<file path="config.mk">
export PLATFORM = asap7
export DESIGN_NAME = u_code_sequencer
export DESIGN_NICKNAME = d
export VERILOG_FILES = /design/src/rtl/u_code_sequencer.sv
export SDC_FILE = /design/constraint.sdc
export NUM_CORES = 1
export LEC_CHECK = 0
export BUFFER_PORTS_ARGS = -buffer_cell BUFx2_ASAP7_75t_R
export CAP_MARGIN = 20
export CORE_ASPECT_RATIO = 1.75
export CORE_MARGIN = 1.5
export CORE_UTILIZATION = 35
export CORNER = BC
export CTS_CLUSTER_DIAMETER = 50
export DETAILED_ROUTE_END_ITERATION = 16
export HOLD_SLACK_MARGIN = 10.0
export PLACE_DENSITY = 0.67
export SYNTH_ARGS = -nofsm -noshare
export SYNTH_HDL_FRONTEND = slang
export SYNTH_SLANG_ARGS = --single-unit
</file>
<file path="constraint.sdc">
# times in ps, capacitances in fF
create_clock -name clk -period 257 [get_ports clk]
set_clock_uncertainty 15 [all_clocks]
set_input_delay 51.4 -clock clk [delete_from_list [all_inputs] [get_ports clk]]
set_output_delay 51.4 -clock clk [all_outputs]
set_load 2 [all_outputs]
</file>
<file path="src/rtl/u_code_sequencer.sv">
// Micro-code sequencer sitting between the IF/ID register and the micro-code
// ROM. Matching opcodes dispatch into a ROM routine; while it runs, fetch is
// frozen and the ROM address is walked with sequential, jump and counted-loop
// branches. A step watchdog and an address-overflow check raise a sticky error.
module u_code_sequencer #(
    parameter int INSTR_W     = 32,
    parameter int OPC_MSB     = 31,
    parameter int OPC_LSB     = 25,
    parameter int UADDR_W     = 8,
    parameter int CNT_W       = 6,
    parameter int NUM_ENTRIES = 2,
    parameter logic [NUM_ENTRIES*(OPC_MSB-OPC_LSB+1)-1:0] DISP_OPC  = {7'b0011000, 7'b0010000},
    parameter logic [NUM_ENTRIES*UADDR_W-1:0]             DISP_ADDR = {8'h10, 8'h00},
    parameter int MAX_STEPS   = 255,
    localparam int ENTRY_W    = (NUM_ENTRIES > 1) ? $clog2(NUM_ENTRIES) : 1
) (
    input  logic               clk,
    input  logic               rst,
    input  logic [INSTR_W-1:0] ifid_instr,
    input  logic               ifid_valid,
    input  logic               stall,
    input  logic               flush,
    input  logic               uw_end,
    input  logic               uw_jmp,
    input  logic               uw_loop,
    input  logic               uw_ld_cnt,
    input  logic [UADDR_W-1:0] uw_tgt,
    input  logic [CNT_W-1:0]   uw_cnt_val,
    output logic               hold_if,
    output logic               uc_active,
    output logic [UADDR_W-1:0] uc_addr,
    output logic [ENTRY_W-1:0] uc_entry,
    output logic               uc_done,
    output logic               uc_err
);

    localparam int OPC_W  = OPC_MSB - OPC_LSB + 1;
    localparam int STEP_W = (MAX_STEPS > 1) ? $clog2(MAX_STEPS + 1) : 1;

    typedef enum logic {
        IDLE,
        RUN
    } state_t;

    state_t             state;
    logic [CNT_W-1:0]   loop_cnt;
    logic [STEP_W-1:0]  step_cnt;

    logic [OPC_W-1:0]   opcode;
    logic               disp_hit;
    logic [ENTRY_W-1:0] disp_idx;
    logic [UADDR_W-1:0] disp_addr;

    logic [UADDR_W-1:0] run_addr;
    logic [CNT_W-1:0]   run_cnt;
    logic               run_seq;
    logic               addr_ovf;
    logic               wdog_hit;

    // Only the opcode field is decoded; the rest of the instruction is ignored.
    logic unused_instr_bits;
    assign unused_instr_bits = ^ifid_instr;

    // Dispatch table lookup; the lowest matching entry wins.
    always_comb begin
        opcode    = ifid_instr[OPC_MSB:OPC_LSB];
        disp_hit  = 1'b0;
        disp_idx  = '0;
        disp_addr = '0;
        for (int unsigned i = 0; i < NUM_ENTRIES; i++) begin
            if (!disp_hit && opcode == DISP_OPC[i*OPC_W +: OPC_W]) begin
                disp_hit  = 1'b1;
                disp_idx  = ENTRY_W'(i);
                disp_addr = DISP_ADDR[i*UADDR_W +: UADDR_W];
            end
        end
    end

    // Next address / loop counter for a running sequence (uw_end and errors handled in the register block).
    always_comb begin
        run_addr = uc_addr + UADDR_W'(1);
        run_cnt  = loop_cnt;
        run_seq  = 1'b1;
        if (uw_ld_cnt) begin
            run_cnt = uw_cnt_val;
        end else if (uw_loop) begin
            if (loop_cnt != '0) begin
                run_cnt  = loop_cnt - CNT_W'(1);
                run_addr = uw_tgt;
                run_seq  = 1'b0;
            end
        end else if (uw_jmp) begin
            run_addr = uw_tgt;
            run_seq  = 1'b0;
        end
        addr_ovf = run_seq && (uc_addr == '1);
        wdog_hit = (step_cnt == STEP_W'(MAX_STEPS));
    end

    // Sequencer state and all registered outputs.
    always_ff @(posedge clk or negedge rst) begin
        if (!rst) begin
            state     <= IDLE;
            hold_if   <= 1'b0;
            uc_active <= 1'b0;
            uc_addr   <= '0;
            uc_entry  <= '0;
            uc_done   <= 1'b0;
            uc_err    <= 1'b0;
            loop_cnt  <= '0;
            step_cnt  <= '0;
        end else begin
            // uc_done is a single-cycle pulse even if a stall follows the end.
            uc_done <= 1'b0;
            if (flush) begin
                state     <= IDLE;
                hold_if   <= 1'b0;
                uc_active <= 1'b0;
                uc_addr   <= '0;
                uc_entry  <= '0;
                loop_cnt  <= '0;
                step_cnt  <= '0;
            end else if (!stall) begin
                case (state)
                    IDLE: begin
                        if (ifid_valid && disp_hit) begin
                            state     <= RUN;
                            hold_if   <= 1'b1;
                            uc_active <= 1'b1;
                            uc_addr   <= disp_addr;
                            uc_entry  <= disp_idx;
                            loop_cnt  <= '0;
                            step_cnt  <= '0;
                        end
                    end
                    RUN: begin
                        step_cnt <= step_cnt + STEP_W'(1);
                        if (uw_end) begin
                            state     <= IDLE;
                            hold_if   <= 1'b0;
                            uc_active <= 1'b0;
                            uc_addr   <= '0;
                            uc_done   <= 1'b1;
                        end else if (wdog_hit || addr_ovf) begin
                            state     <= IDLE;
                            hold_if   <= 1'b0;
                            uc_active <= 1'b0;
                            uc_addr   <= '0;
                            uc_err    <= 1'b1;
                            step_cnt  <= '0;
                        end else begin
                            uc_addr  <= run_addr;
                            loop_cnt <= run_cnt;
                        end
                    end
                    default: state <= IDLE;
                endcase
            end
        end
    end

endmodule

</file>
==> out/results.md, run 1 <==
| Group | Metric | Reported |
| --- | --- | --- |
| power and ir drop | Net switching power figure | 0.0904 mW |
| logic synthesis | XOR/XNOR share of the synthesized area | 4.90% |
| timing | Period utilization | 93.6% |
| critical path | Worst Path Required | 282 ps |
| cts | Number of H-tree branching levels | 1 |
| timing | RSZ-0062 raised after global routing | false |
| global routing | Pin count of the biggest net entering global routing | 28 |
| layout | Diodes inserted | 0 |
| timing | Post-route minimum period | 241 ps |
| cts | Latest clock arrival within the worst-skew pair | 43 ps |
| logic synthesis | Dominant combinational cell family by area after synthesis | simple AND/OR/NAND/NOR gates |
| logic synthesis | Simple-Gate Fraction of Synth Area | 24.9% |
| logic synthesis | Number of unique standard cell types used by synthesis | 31 |
| logic synthesis | Cell count after synthesis | 195 |
| timing | Remaining max-slew budget at the tightest pin | 71.2% |
| logic synthesis | Flip-flop and latch count after synthesis | 27 |
| critical path | Critical path capture point type | flop |
| timing | Final hold slack | 14.3 ps |
| route | Average wire length per cell after detail routing | 1.65 um |
| critical path | Category of the worst setup path launch point | flop |
| power and ir drop | Share of total power in the clock network | 34.0% |
| route | Total routed wirelength | 594 um |
| layout | Layout area overhead | 30.2% |
| critical path | Arrival time reported for the critical path endpoint | 266 ps |
| floorplan | Effective utilization at floorplan | 36.5% |
| global routing | First-pass GRT wire length | 955 um |
| cts | Buffer levels on the longest clock path | 2 |
| route | Overall via count from detail_route | 2157 |
| global routing | M4 usage in global routing | 1.32% |
| status | Status | completed |
| placement | Routability Congestion | 0.539 |
| floorplan | Height of the die | 14.4 um |
| power and ir drop | Max VDD drop | 2.79 mV |
| global routing | GR Layer Usage M3 | 11.5% |
| power and ir drop | Design internal power | 0.155 mW |
| timing | Sum of negative setup slack | 0 ps |
| cts | TritonCTS Sinks | 27 |
| power and ir drop | Standby leakage power | 17.0 nW |
| cts | CTS tree | done |
| power and ir drop | Total power divided by cell area | 7200 nW/um2 |
| floorplan | Die Area | 138 um2 |
| logic synthesis | Warning count from the yosys run | 1 |
| cts | Number of setup buffers added after CTS | 0 |
| layout | Final #Nets | 333 |
| global routing | M2 track utilization from global routing | 10.6% |
| global routing | Global router's overall resource usage | 5.38% |
| layout | Share of layout cells above drive strength 1 | 36.8% |
| floorplan | Core region area | 71.7 um2 |
| global routing | Layer with the highest usage | M3 |
| placement | Post-DP HPWL | 468 um |
| min path | Worst hold path type | input pin to asynchronous set/reset pin |
| cts | TritonCTS buffer count | 3 |
| logic synthesis | Synthesized-area fraction occupied by ao, oa, aoi and oai cells | 24.5% |
| layout | Final core occ | 47.5% |
| logic synthesis | Top flip-flop cell by instance count after synthesis | DFFASRHQNx1 |
| global routing | Vias in the first global route | 2064 |
| timing | Setup violation total in the final timing report | 0 |
| logic synthesis | Post-synth ARST share | 100% |
| timing | Number of hold violations in the final report | 0 |
| timing | Number of pins exceeding their max-slew limit in the final report | 0 |
| logic synthesis | Share of synthesized cell area in full adder, half adder and majority cells | 0% |
| logic synthesis | Seq/Total Area, Yosys | 39.1% |
| route | Number of DRC violations after detailed routing | 0 |
| cts | Clock tree root driver cell | BUFx4 |
| placement | Placed Cells incl. Taps | 353 |
| logic synthesis | Syn_area_per_cell | 0.134 um2 |
| route | Routed via count divided by cell count | 6.01 |
| floorplan | Die width | 9.54 um |
| cts | Clock transition time at the flip-flop clock pins of the worst setup and hold paths | 23 ps |
| route | Initial DRC count | 61 |
| floorplan | Number of placed I/O pins | 68 |
| logic synthesis | Netlist area before placement | 26.2 um2 |
| floorplan | Site Rows | 41 |
| route | Post-DRT Antenna Nets | 0 |
| route | Pre-antenna DRT Iters | 2 |
| critical path | Critical-path maximum fanout | 7 |
| power and ir drop | Sw Share | 36.8% |
| timing | Achievable Freq | 4150 MHz |
| timing | Worst Max-Slew Pin Slew | 92.2 ps |
| placement | IO buf count | 42 |
| run | Max cap viols | 0 |
| layout | Final non-filler cell total | 359 |
| global routing | GR Overflow Total | 0 |
| critical path | Setup Crit Path Kind | flop to flop |
| power and ir drop | Fraction of power consumed by sequential logic | 39.7% |
| power and ir drop | Fraction of power consumed by combinational cells | 26.3% |
==> Yosys cell counts, types with 6 or more instances <==
cell type | number | area, um2
OR3x1 | 6 | 0.525
INVx1 | 24 | 1.05
NAND2x1 | 9 | 0.787
AND2x2 | 8 | 0.700
AO32x1 | 7 | 0.816
OA21x2 | 13 | 1.33
BUFx2 | 7 | 0.510
OAI21x1 | 9 | 1.05
AO21x1 | 19 | 1.66
OR4x1 | 12 | 1.22
DFFASRHQNx1 | 27 | 10.2
AND3x1 | 12 | 1.05
==> through the flow <==
step	setup slack [ps]	area, um2	power (mW)
2_1_floorplan	28.7	27.3	0.141
3_3_place_gp	14.1	33.5	0.164
3_5_place_dp	13.6	33.5	0.164
4_1_cts	18.4	34.1	0.248
5_1_grt	9.01	34.1	0.256
6_report	16.3	34.1	0.245
==> path summary, 6_finish.rpt <==
kind	end	cells past startpoint	from	slack (ps)
min in group clk	uc_err$_DFFE_PN0P_	3	stall	17
worst max register to register	uc_addr[6]$_DFFE_PN0P_	6	loop_cnt[3]$_DFFE_PN0P_	16
max in group asynchronous	uc_addr[5]$_DFFE_PN0P_	2	rst	190
worst min-delay path	step_cnt[5]$_DFFE_PN0P_	2	rst	14
worst max-delay path	uc_addr[6]$_DFFE_PN0P_	6	loop_cnt[3]$_DFFE_PN0P_	16
worst min register to register	uc_err$_DFFE_PN0P_	1	uc_err$_DFFE_PN0P_	23
==> cell usage in the layout (no fill, tap or decap), types with 2 or more instances in the layout <==
cell | synthesis | layout
OR4x1 | 12 | 12
OAI21x1 | 9 | 9
DFFASRHQNx1 | 27 | 27
BUFx4 | 0 | 3
AOI211x1 | 2 | 2
AND3x1 | 12 | 12
OA211x2 | 3 | 3
TIEHIx1 | 1 | 27
OA21x2 | 13 | 13
INVx1 | 24 | 24
NAND2x1 | 9 | 9
AO21x1 | 19 | 19
OR5x1 | 3 | 3
OR3x1 | 6 | 6
BUFx2 | 7 | 44
BUFx3 | 0 | 16
AND4x1 | 5 | 5
XNOR2x2 | 3 | 3
AOI21x1 | 2 | 2
XOR2x2 | 5 | 5
AO221x1 | 2 | 2
AND2x2 | 8 | 8
AO32x1 | 7 | 7
NOR2x1 | 4 | 4
OR2x2 | 4 | 4
==> kinds of logic after synthesis <==
group,after synthesis
flops,27
simple gates,68
xor+xnor,8
buf+inv,32
compound gates,59
other cells,1
==> power by group through the flow <==
stage	Combinational [mW]	Sequential (mW)	Clock [mW]
final	0.0645	0.0974	0.0835
after global routing	0.0679	0.0975	0.0910
after CTS	0.0645	0.0973	0.0862
after detailed placement	0.0637	0.100	0
after global placement	0.0634	0.100	0
after floorplan	0.0396	0.101	0
==> routing by layer <==
layer  part of all wire [%]  routed length [um]  vias to the layer above
M1                        -                   -                      840
M2                       34                 200                     1179
M3                       53                 313                      110
M4                      7.2                  43                       28
M5                      6.1                  36                        0
M6                        0                   0                        0
M7                        0                   0                        -
==> state kept, by name, indices dropped and copies added, names as in the netlist <==
| register | count |
|---|---|
| uc_active | 1 |
| uc_err | 1 |
| uc_done | 1 |
| state | 1 |
| step_cnt | 8 |
| uc_addr | 8 |
| loop_cnt | 6 |
| uc_entry | 1 |
==> worst max-delay path: stages, from the launching register on <==
cell and delay (ps):
DFFASRHQNx1 52, AND4x1 37, AOI221x1 36, OA211x2 38, AND3x2 22, AO21x1 16, AO32x1 21
==> repair_timing <==
item                                   CTS  global route
endpoints found under the hold margin   29             0
setup endpoints to repair                0             0
hold buffers                             2             0
gates resized for setup                  0             0
==> final cells by class <==
type	count	area, um2
fill	405	37.6
multi-input combinational	135	14.2
sequential	27	10.2
timing repair buffer	60	4.61
tap	82	2.39
tie	27	1.18
inverter	24	1.05
clock buffer	3	0.306
clock inverter	1	0.0875
(Power assumes the default switching activity.)
==> run 2: changes to the inputs <==
- BUFFER_PORTS_ARGS: -buffer_cell BUFx2_ASAP7_75t_R -> default
- DONT_BUFFER_PORTS: default -> 1
- PLACE_DENSITY: 0.67 -> 0.58
==> run 2 against run 1 <==
Register-to-register slack improved by 2 ps. Fmax grew 1.0%. Flip-flop and latch count unchanged. Core utilization fell by 3.8 points. Wire length rose by 1.3%. Clock power increased by 26%. Die area unchanged. Setup slack better by 2.5 ps. Global-route usage up 0.060 points. Critical path depth increased by 1. Final cell count decreased by 11%. Critical endpoint is now uc_err$_DFFE_PN0P_. Largest power group is now the clock network.
==> out/results.md, run 2 (synthesis results as in run 1) <==
| Group | Metric | Reported | vs previous |
| --- | --- | --- | --- |
| global routing | Vias in the first global route | 1975 | -4.3% |
| layout | Diodes inserted | 0 | unchanged |
| route | Amount of wire on M3 after detailed routing | 309 um | -1.3% |
| layout | Share of layout cells above drive strength 1 | 26.5% | -10 points |
| placement | Routability Congestion | 0.540 | +0.22% |
| run | Max cap viols | 0 | unchanged |
| cts | Buffer levels on the longest clock path | 2 | unchanged |
| timing | Post-route minimum period | 238 ps | -2.50 ps |
| critical path | Setup Crit Path Kind | flop to flop |  |
| timing | Setup violation total in the final timing report | 0 | unchanged |
| floorplan | Height of the die | 14.4 um | unchanged |
| route | Post-DRT Antenna Nets | 0 | unchanged |
| floorplan | Die width | 9.54 um | unchanged |
| timing | Number of pins exceeding their max-slew limit in the final report | 0 | unchanged |
| timing | Remaining max-slew budget at the tightest pin | 70.4% | -0.73 points |
| layout | Final instance area | 31.3 um2 | -8.1% |
| layout | Commonest non-fill, non-tap cells in the layout | DFFASRHQNx1 (27), TIEHIx1 (27), INVx1 (24) |  |
| min path | Worst hold stages | 2 |  |
| route | Overall via count from detail_route | 2034 | -5.7% |
| cts | TritonCTS buffer count | 3 | unchanged |
| timing | Number of hold violations in the final report | 0 | unchanged |
| floorplan | Site Rows | 41 | unchanged |
| placement | IO buf count | 0 | -100% |
| critical path | Critical path capture point type | flop |  |
| critical path | Flop-to-flop setup slack | 19 ps | +2 ps |
| timing | Final hold slack | 9.48 ps | -4.78 ps |
| layout | Final #Nets | 294 | -12% |
| layout | Final core occ | 43.7% | -3.8 points |
| timing | RSZ-0062 raised after global routing | false |  |
| critical path | Worst R2R Start | loop_cnt[3]$_DFFE_PN0P_ |  |
| global routing | GR Overflow Total | 0 | unchanged |
| timing | Setup ws final | 18.8 ps | +2.50 ps |
| cts | CTS tree | done |  |
| critical path | Critical R2R Capture | uc_err$_DFFE_PN0P_ |  |
| timing | Worst Max-Slew Pin Slew | 94.6 ps | +2.33 ps |
| power and ir drop | Max VDD drop | 2.72 mV | -2.7% |
| cts | Clock transition time at the flip-flop clock pins of the worst setup and hold paths | 22 ps | about the same |
| layout | Regs by FF count | step_cnt (8), uc_addr (8), loop_cnt (6) |  |
| critical path | Critical path launch point | loop_cnt[3]$_DFFE_PN0P_ |  |
| route | Total routed wirelength | 602 um | +1.3% |
| route | Initial DRC count | 21 | -66% |
| route | Wire length on M4 | 53 um | +23% |
| timing | Achievable Freq | 4200 MHz | +1.0% |
| placement | Post-DP HPWL | 471 um | +0.79% |
| global routing | First-pass GRT wire length | 959 um | +0.42% |
| power and ir drop | Fraction of power consumed by sequential logic | 38.9% | -0.8 points |
| cts | Number of H-tree branching levels | 1 | unchanged |
| power and ir drop | Share of total power in the clock network | 41.6% | +7.6 points |
| critical path | Category of the worst setup path launch point | flop |  |
| critical path | Critical-path maximum fanout | 6 | -1 |
| power and ir drop | Total power divided by cell area | 8060 nW/um2 | +12% |
| critical path | Worst Path Required | 271 ps | -11 ps |
| global routing | Global router's overall resource usage | 5.44% | +0.060 points |
| power and ir drop | Fraction of power consumed by combinational cells | 19.6% | -6.7 points |
| placement | Worst-case setup slack after placement | 27.1 ps | +13.4 ps |
| layout | Layout area overhead | 19.7% |  |
| route | Average wire length per cell after detail routing | 1.88 um | +14% |
| route | Routed via count divided by cell count | 6.36 | +5.8% |
| floorplan | Die Area | 138 um2 | unchanged |
| status | Status | completed |  |
| route | Pre-antenna DRT Iters | 4 | +2 |
| cts | Number of setup buffers added after CTS | 0 | unchanged |
| cts | Clock tree root driver cell | BUFx4 |  |
| cts | Latest clock arrival within the worst-skew pair | 42 ps | about the same |
| route | Routed length on M2 | 189 um | -5.5% |
| critical path | Cell count of the worst reg-to-reg path | 7 | +1 |
| min path | Worst Hold End | loop_cnt[5]$_DFFE_PN0P_ |  |
| floorplan | Number of placed I/O pins | 68 | unchanged |
| placement | Area after detailed placement | 30.1 um2 | -10% |
| power and ir drop | Design internal power | 0.170 mW | +9.5% |
| min path | Hold wc startpoint | flush |  |
| power and ir drop | Sw Share | 32.8% | -4.0 points |
| floorplan | Core region area | 71.7 um2 | unchanged |
| route | Number of DRC violations after detailed routing | 0 | unchanged |
| timing | Sum of negative setup slack | 0 ps | unchanged |
| global routing | Pin count of the biggest net entering global routing | 28 | unchanged |
| critical path | Arrival time reported for the critical path endpoint | 252 ps | -14 ps |
| timing | Period utilization | 92.7% | -0.97 points |
| power and ir drop | Standby leakage power | 15.1 nW | -12% |
| power and ir drop | Net switching power figure | 0.0829 mW | -8.3% |
| floorplan | Effective utilization at floorplan | 36.5% | unchanged |
| min path | Worst hold path type | input pin to flop |  |
| cts | TritonCTS Sinks | 27 | unchanged |
-- run 2: how the worst max path moves through the flow --
stage / slack [ps] / cells after the start / to
floorplan: 29 / 6 / loop_cnt[0]$_DFFE_PN0P_
global placement: 27 / 6 / step_cnt[4]$_DFFE_PN0P_
detailed placement: 27 / 6 / loop_cnt[0]$_DFFE_PN0P_
CTS: 20 / 7 / uc_err$_DFFE_PN0P_
global route: 13 / 7 / uc_err$_DFFE_PN0P_
finish: 19 / 7 / uc_err$_DFFE_PN0P_
-- run 2: metrics by stage --
step	power [mW]	cells
2_1_floorplan	0.141	221
3_3_place_gp	0.145	307
3_5_place_dp	0.145	307
4_1_cts	0.254	320
5_1_grt	0.261	320
6_report	0.253	320
-- run 2: per-layer routing --
layer  up-vias  global-route usage, %  part of all wire, %
M7           -                      0                    0
M6           0                      0                    0
M5           0                   3.18                  8.3
M4          37                   1.68                  8.8
M3         122                   11.5                   51
M2        1113                   10.1                   31
M1         762                      -                    -
-- run 2: worst max-delay path, stage by stage, from the launching register on --
cell,delay [ps]
DFFASRHQNx1,52
AND4x1,36
AOI221x1,29
BUFx3,25
OA21x2,19
OR4x1,26
BUFx2,14
NAND2x1,7
-- run 2: area by class of cell --
class                      count  area (um2)
fill                         424        40.4
multi-input combinational    135        14.2
tap                           82        2.39
tie                           27        1.18
timing repair buffer          21        1.71
inverter                      24        1.05
clock buffer                   4       0.539
sequential                    27        10.2
-- run 2: power groups by stage --
stage	sequential, mW	combinational (mW)	clock (mW)
CTS	0.0982	0.0497	0.107
global placement	0.101	0.0434	0
floorplan	0.101	0.0396	0
finish	0.0982	0.0494	0.105
global route	0.0985	0.0522	0.111
detailed placement	0.101	0.0436	0
-- run 2: what timing repair did --
item | 4_1_cts | 5_1_grt
resized for setup | 0 | 0
endpoints found under the hold margin | 33 | 0
hold buffers | 9 | 0
==> run 3: changes to the inputs <==
- CORE_UTILIZATION: 35 -> 60
- PLACE_DENSITY: 0.58 -> 0.85
==> run 3 against run 2 <==
Clock power decreased by 35%. First-iteration DRC count rose to 3.2 times the previous value. Wire length fell by 1.5%. Global-route usage rose by 1.9 points. Register-to-register slack worse by 5 ps. Critical path depth unchanged. Sequential share of layout area grew 0.97 points. Flip-flop and latch count stayed put. Largest cell class unchanged.
==> out/results.md, run 3 (synthesis results as in run 1) <==
| Group | Metric | Reported | vs previous |
| --- | --- | --- | --- |
| floorplan | Core region area | 41.6 um2 | -42% |
| global routing | GR Layer Usage M3 | 17.3% | +5.7 points |
| layout | Commonest non-fill, non-tap cells in the layout | DFFASRHQNx1 (27), TIEHIx1 (27), INVx1 (24) |  |
| cts | Latest clock arrival within the worst-skew pair | 38 ps | -4 ps |
| route | Number of DRC violations after detailed routing | 0 | unchanged |
| critical path | Critical path capture point type | flop |  |
| min path | Worst hold stages | 2 | unchanged |
| route | Pre-antenna DRT Iters | 2 | -2 |
| floorplan | Site Rows | 31 | -24% |
| layout | Regs by FF count | step_cnt (8), uc_addr (8), loop_cnt (6) |  |
| timing | Worst Max-Slew Pin Slew | 88.5 ps | -6.11 ps |
| critical path | Worst path slowest cell | DFFASRHQNx1 |  |
| placement | Placed Cells incl. Taps | 286 | -6.8% |
| route | Average wire length per cell after detail routing | 1.98 um | +5.4% |
| global routing | M2 track utilization from global routing | 13.0% | +2.9 points |
| global routing | Pin count of the biggest net entering global routing | 28 | unchanged |
| global routing | GR Overflow Total | 0 | unchanged |
| cts | CTS tree | done |  |
| cts | TritonCTS Sinks | 27 | unchanged |
| timing | Number of hold violations in the final report | 0 | unchanged |
| layout | Share of layout cells above drive strength 1 | 26.2% | -0.31 points |
| power and ir drop | Max VDD drop | 4.50 mV | +66% |
| critical path | Worst Path Required | 269 ps | -2 ps |
| timing | Post-route minimum period | 243 ps | +4.98 ps |
| route | Wire length on M4 | 67 um | +26% |
| power and ir drop | Total power divided by cell area | 7150 nW/um2 | -11% |
| cts | TritonCTS buffer count | 3 | unchanged |
| floorplan | Number of placed I/O pins | 68 | unchanged |
| cts | Post-CTS sizing | 0 | unchanged |
| timing | Setup violation total in the final timing report | 0 | unchanged |
| power and ir drop | Total power | 0.217 mW | -14% |
| route | Overall via count from detail_route | 2058 | +1.2% |
| timing | Remaining max-slew budget at the tightest pin | 72.4% | +1.9 points |
| global routing | Global router's overall resource usage | 7.39% | +1.9 points |
| cts | Number of H-tree branching levels | 1 | unchanged |
| route | Post-DRT Antenna Nets | 0 | unchanged |
| placement | Routability Congestion | 0.528 | -2.4% |
| critical path | Worst path max stage delay | 57 ps | +6 ps |
| global routing | M4 usage in global routing | 2.24% | +0.56 points |
| cts | Clock tree root driver cell | BUFx2 |  |
| timing | Achievable Freq | 4110 MHz | -2.0% |
| min path | Hold wc startpoint | flush |  |
| layout | Layout area overhead | 16.2% |  |
| floorplan | Height of the die | 11.7 um | -19% |
| cts | Buffer levels on the longest clock path | 2 | unchanged |
| floorplan | Die Area | 93.8 um2 | -32% |
| run | Max cap viols | 0 | unchanged |
| route | Routed via count divided by cell count | 6.88 | +8.3% |
| critical path | Worst R2R Start | loop_cnt[2]$_DFFE_PN0P_ |  |
| route | Routed length on M2 | 166 um | -12% |
| critical path | Critical path launch point | loop_cnt[2]$_DFFE_PN0P_ |  |
| critical path | Critical-path maximum fanout | 6 | unchanged |
| timing | Number of pins exceeding their max-slew limit in the final report | 0 | unchanged |
| layout | Diodes inserted | 0 | unchanged |
| cts | Clock transition time at the flip-flop clock pins of the worst setup and hold paths | 34 ps | +12 ps |
| layout | Count of filler cells inserted in the layout | 214 | -50% |
| critical path | Critical R2R Capture | uc_err$_DFFE_PN0P_ |  |
| placement | Post-DP HPWL | 462 um | -2.1% |
| placement | IO buf count | 0 | unchanged |
| global routing | Layer with the highest usage | M3 |  |
| min path | Worst Hold End | uc_entry$_DFFE_PN0P_ |  |
| timing | Period utilization | 94.6% | +1.9 points |
| route | Total routed wirelength | 593 um | -1.5% |
| global routing | Vias in the first global route | 1958 | -0.86% |
| min path | Worst hold path type | input pin to flop |  |
| critical path | Critical Path, Cell by Cell | AND4x1 > AOI221x1 > BUFx3 > OA21x2 > OR4x1 > BUFx2 > NAND2x1 |  |
| layout | Final non-filler cell total | 299 | -6.6% |
| status | Status | completed |  |
| critical path | Category of the worst setup path launch point | flop |  |
| power and ir drop | Standby leakage power | 14.7 nW | -2.5% |
| route | Initial DRC count | 68 | +220% |
| global routing | First-pass GRT wire length | 914 um | -4.7% |
| layout | Final #Nets | 293 | -0.34% |
| timing | RSZ-0062 raised after global routing | false |  |
| route | Amount of wire on M3 after detailed routing | 324 um | +4.9% |
| critical path | Flop-to-flop setup slack | 14 ps | -5 ps |
| critical path | Cell count of the worst reg-to-reg path | 7 | unchanged |
| timing | Sum of negative setup slack | 0 ps | unchanged |
| floorplan | Die width | 7.99 um | -16% |
| floorplan | Effective utilization at floorplan | 63.0% | +26 points |
| critical path | Setup Crit Path Kind | flop to flop |  |
| layout | Final core occ | 73.2% | +29 points |
| critical path | Arrival time reported for the critical path endpoint | 256 ps | +3 ps |
## run 3: cell types whose count changed in the layout (fill, tap and decap cells not counted)
cell	delta
BUFx4	-3
BUFx12	-1
BUFx2	+3
## run 3: cell type report
| cell class | count | area [um2] | area share [%] |
|---|---|---|---|
| multi-input combinational | 135 | 14.2 | 46.8 |
| sequential | 27 | 10.2 | 33.6 |
| tap | 62 | 1.81 | 5.94 |
| timing repair buffer | 20 | 1.63 | 5.37 |
| tie | 27 | 1.18 | 3.88 |
| inverter | 24 | 1.05 | 3.45 |
| clock buffer | 4 | 0.292 | 0.958 |
## run 3: worst max-delay path by stage
stage | to | slack [ps] | cells past startpoint
final | uc_err$_DFFE_PN0P_ | 14 | 7
after global routing | uc_err$_DFFE_PN0P_ | 6 | 7
after CTS | uc_err$_DFFE_PN0P_ | 9 | 7
after detailed placement | uc_addr[3]$_DFFE_PN0P_ | 16 | 6
after global placement | uc_addr[5]$_DFFE_PN0P_ | 22 | 6
after floorplan | loop_cnt[0]$_DFFE_PN0P_ | 29 | 6
## run 3: stage by stage
step	hold slack (ps)	area [um2]	setup slack [ps]
2_1_floorplan	19.5	27.3	28.7
3_3_place_gp	20.2	29.5	21.6
3_5_place_dp	20.1	29.5	16.4
4_1_cts	10.7	30.3	8.54
5_1_grt	10.1	30.4	5.51
6_report	10.6	30.4	13.8
## run 3: what timing repair did
item | CTS | global route
hold buffers | 7 | 1
setup endpoints to repair | 0 | 1
setup buffers | 0 | 1
hold endpoints to repair | 32 | 1
## run 3: per-layer routing
metal	share of wire (%)	vias up
M7	0	-
M2	28	1110
M5	5.7	0
M1	-	760
M6	0	0
M3	55	164
M4	11	24
## run 3: critical path: cells and delay by family (launching register included)
kind | cells | cell delay, ps
AO/OA/AOI/OAI | 2 | 48
buffers and inverters | 2 | 40
flip-flops | 1 | 57
AND/OR/NAND/NOR | 3 | 71
## run 3: power by group
group / internal [mW] / total (mW) / switching (mW)
Sequential: 0.0944 / 0.0975 / 0.00316
Combinational: 0.0214 / 0.0513 / 0.0299
Clock: 0.0210 / 0.0686 / 0.0476
Total: 0.137 / 0.217 / 0.0807
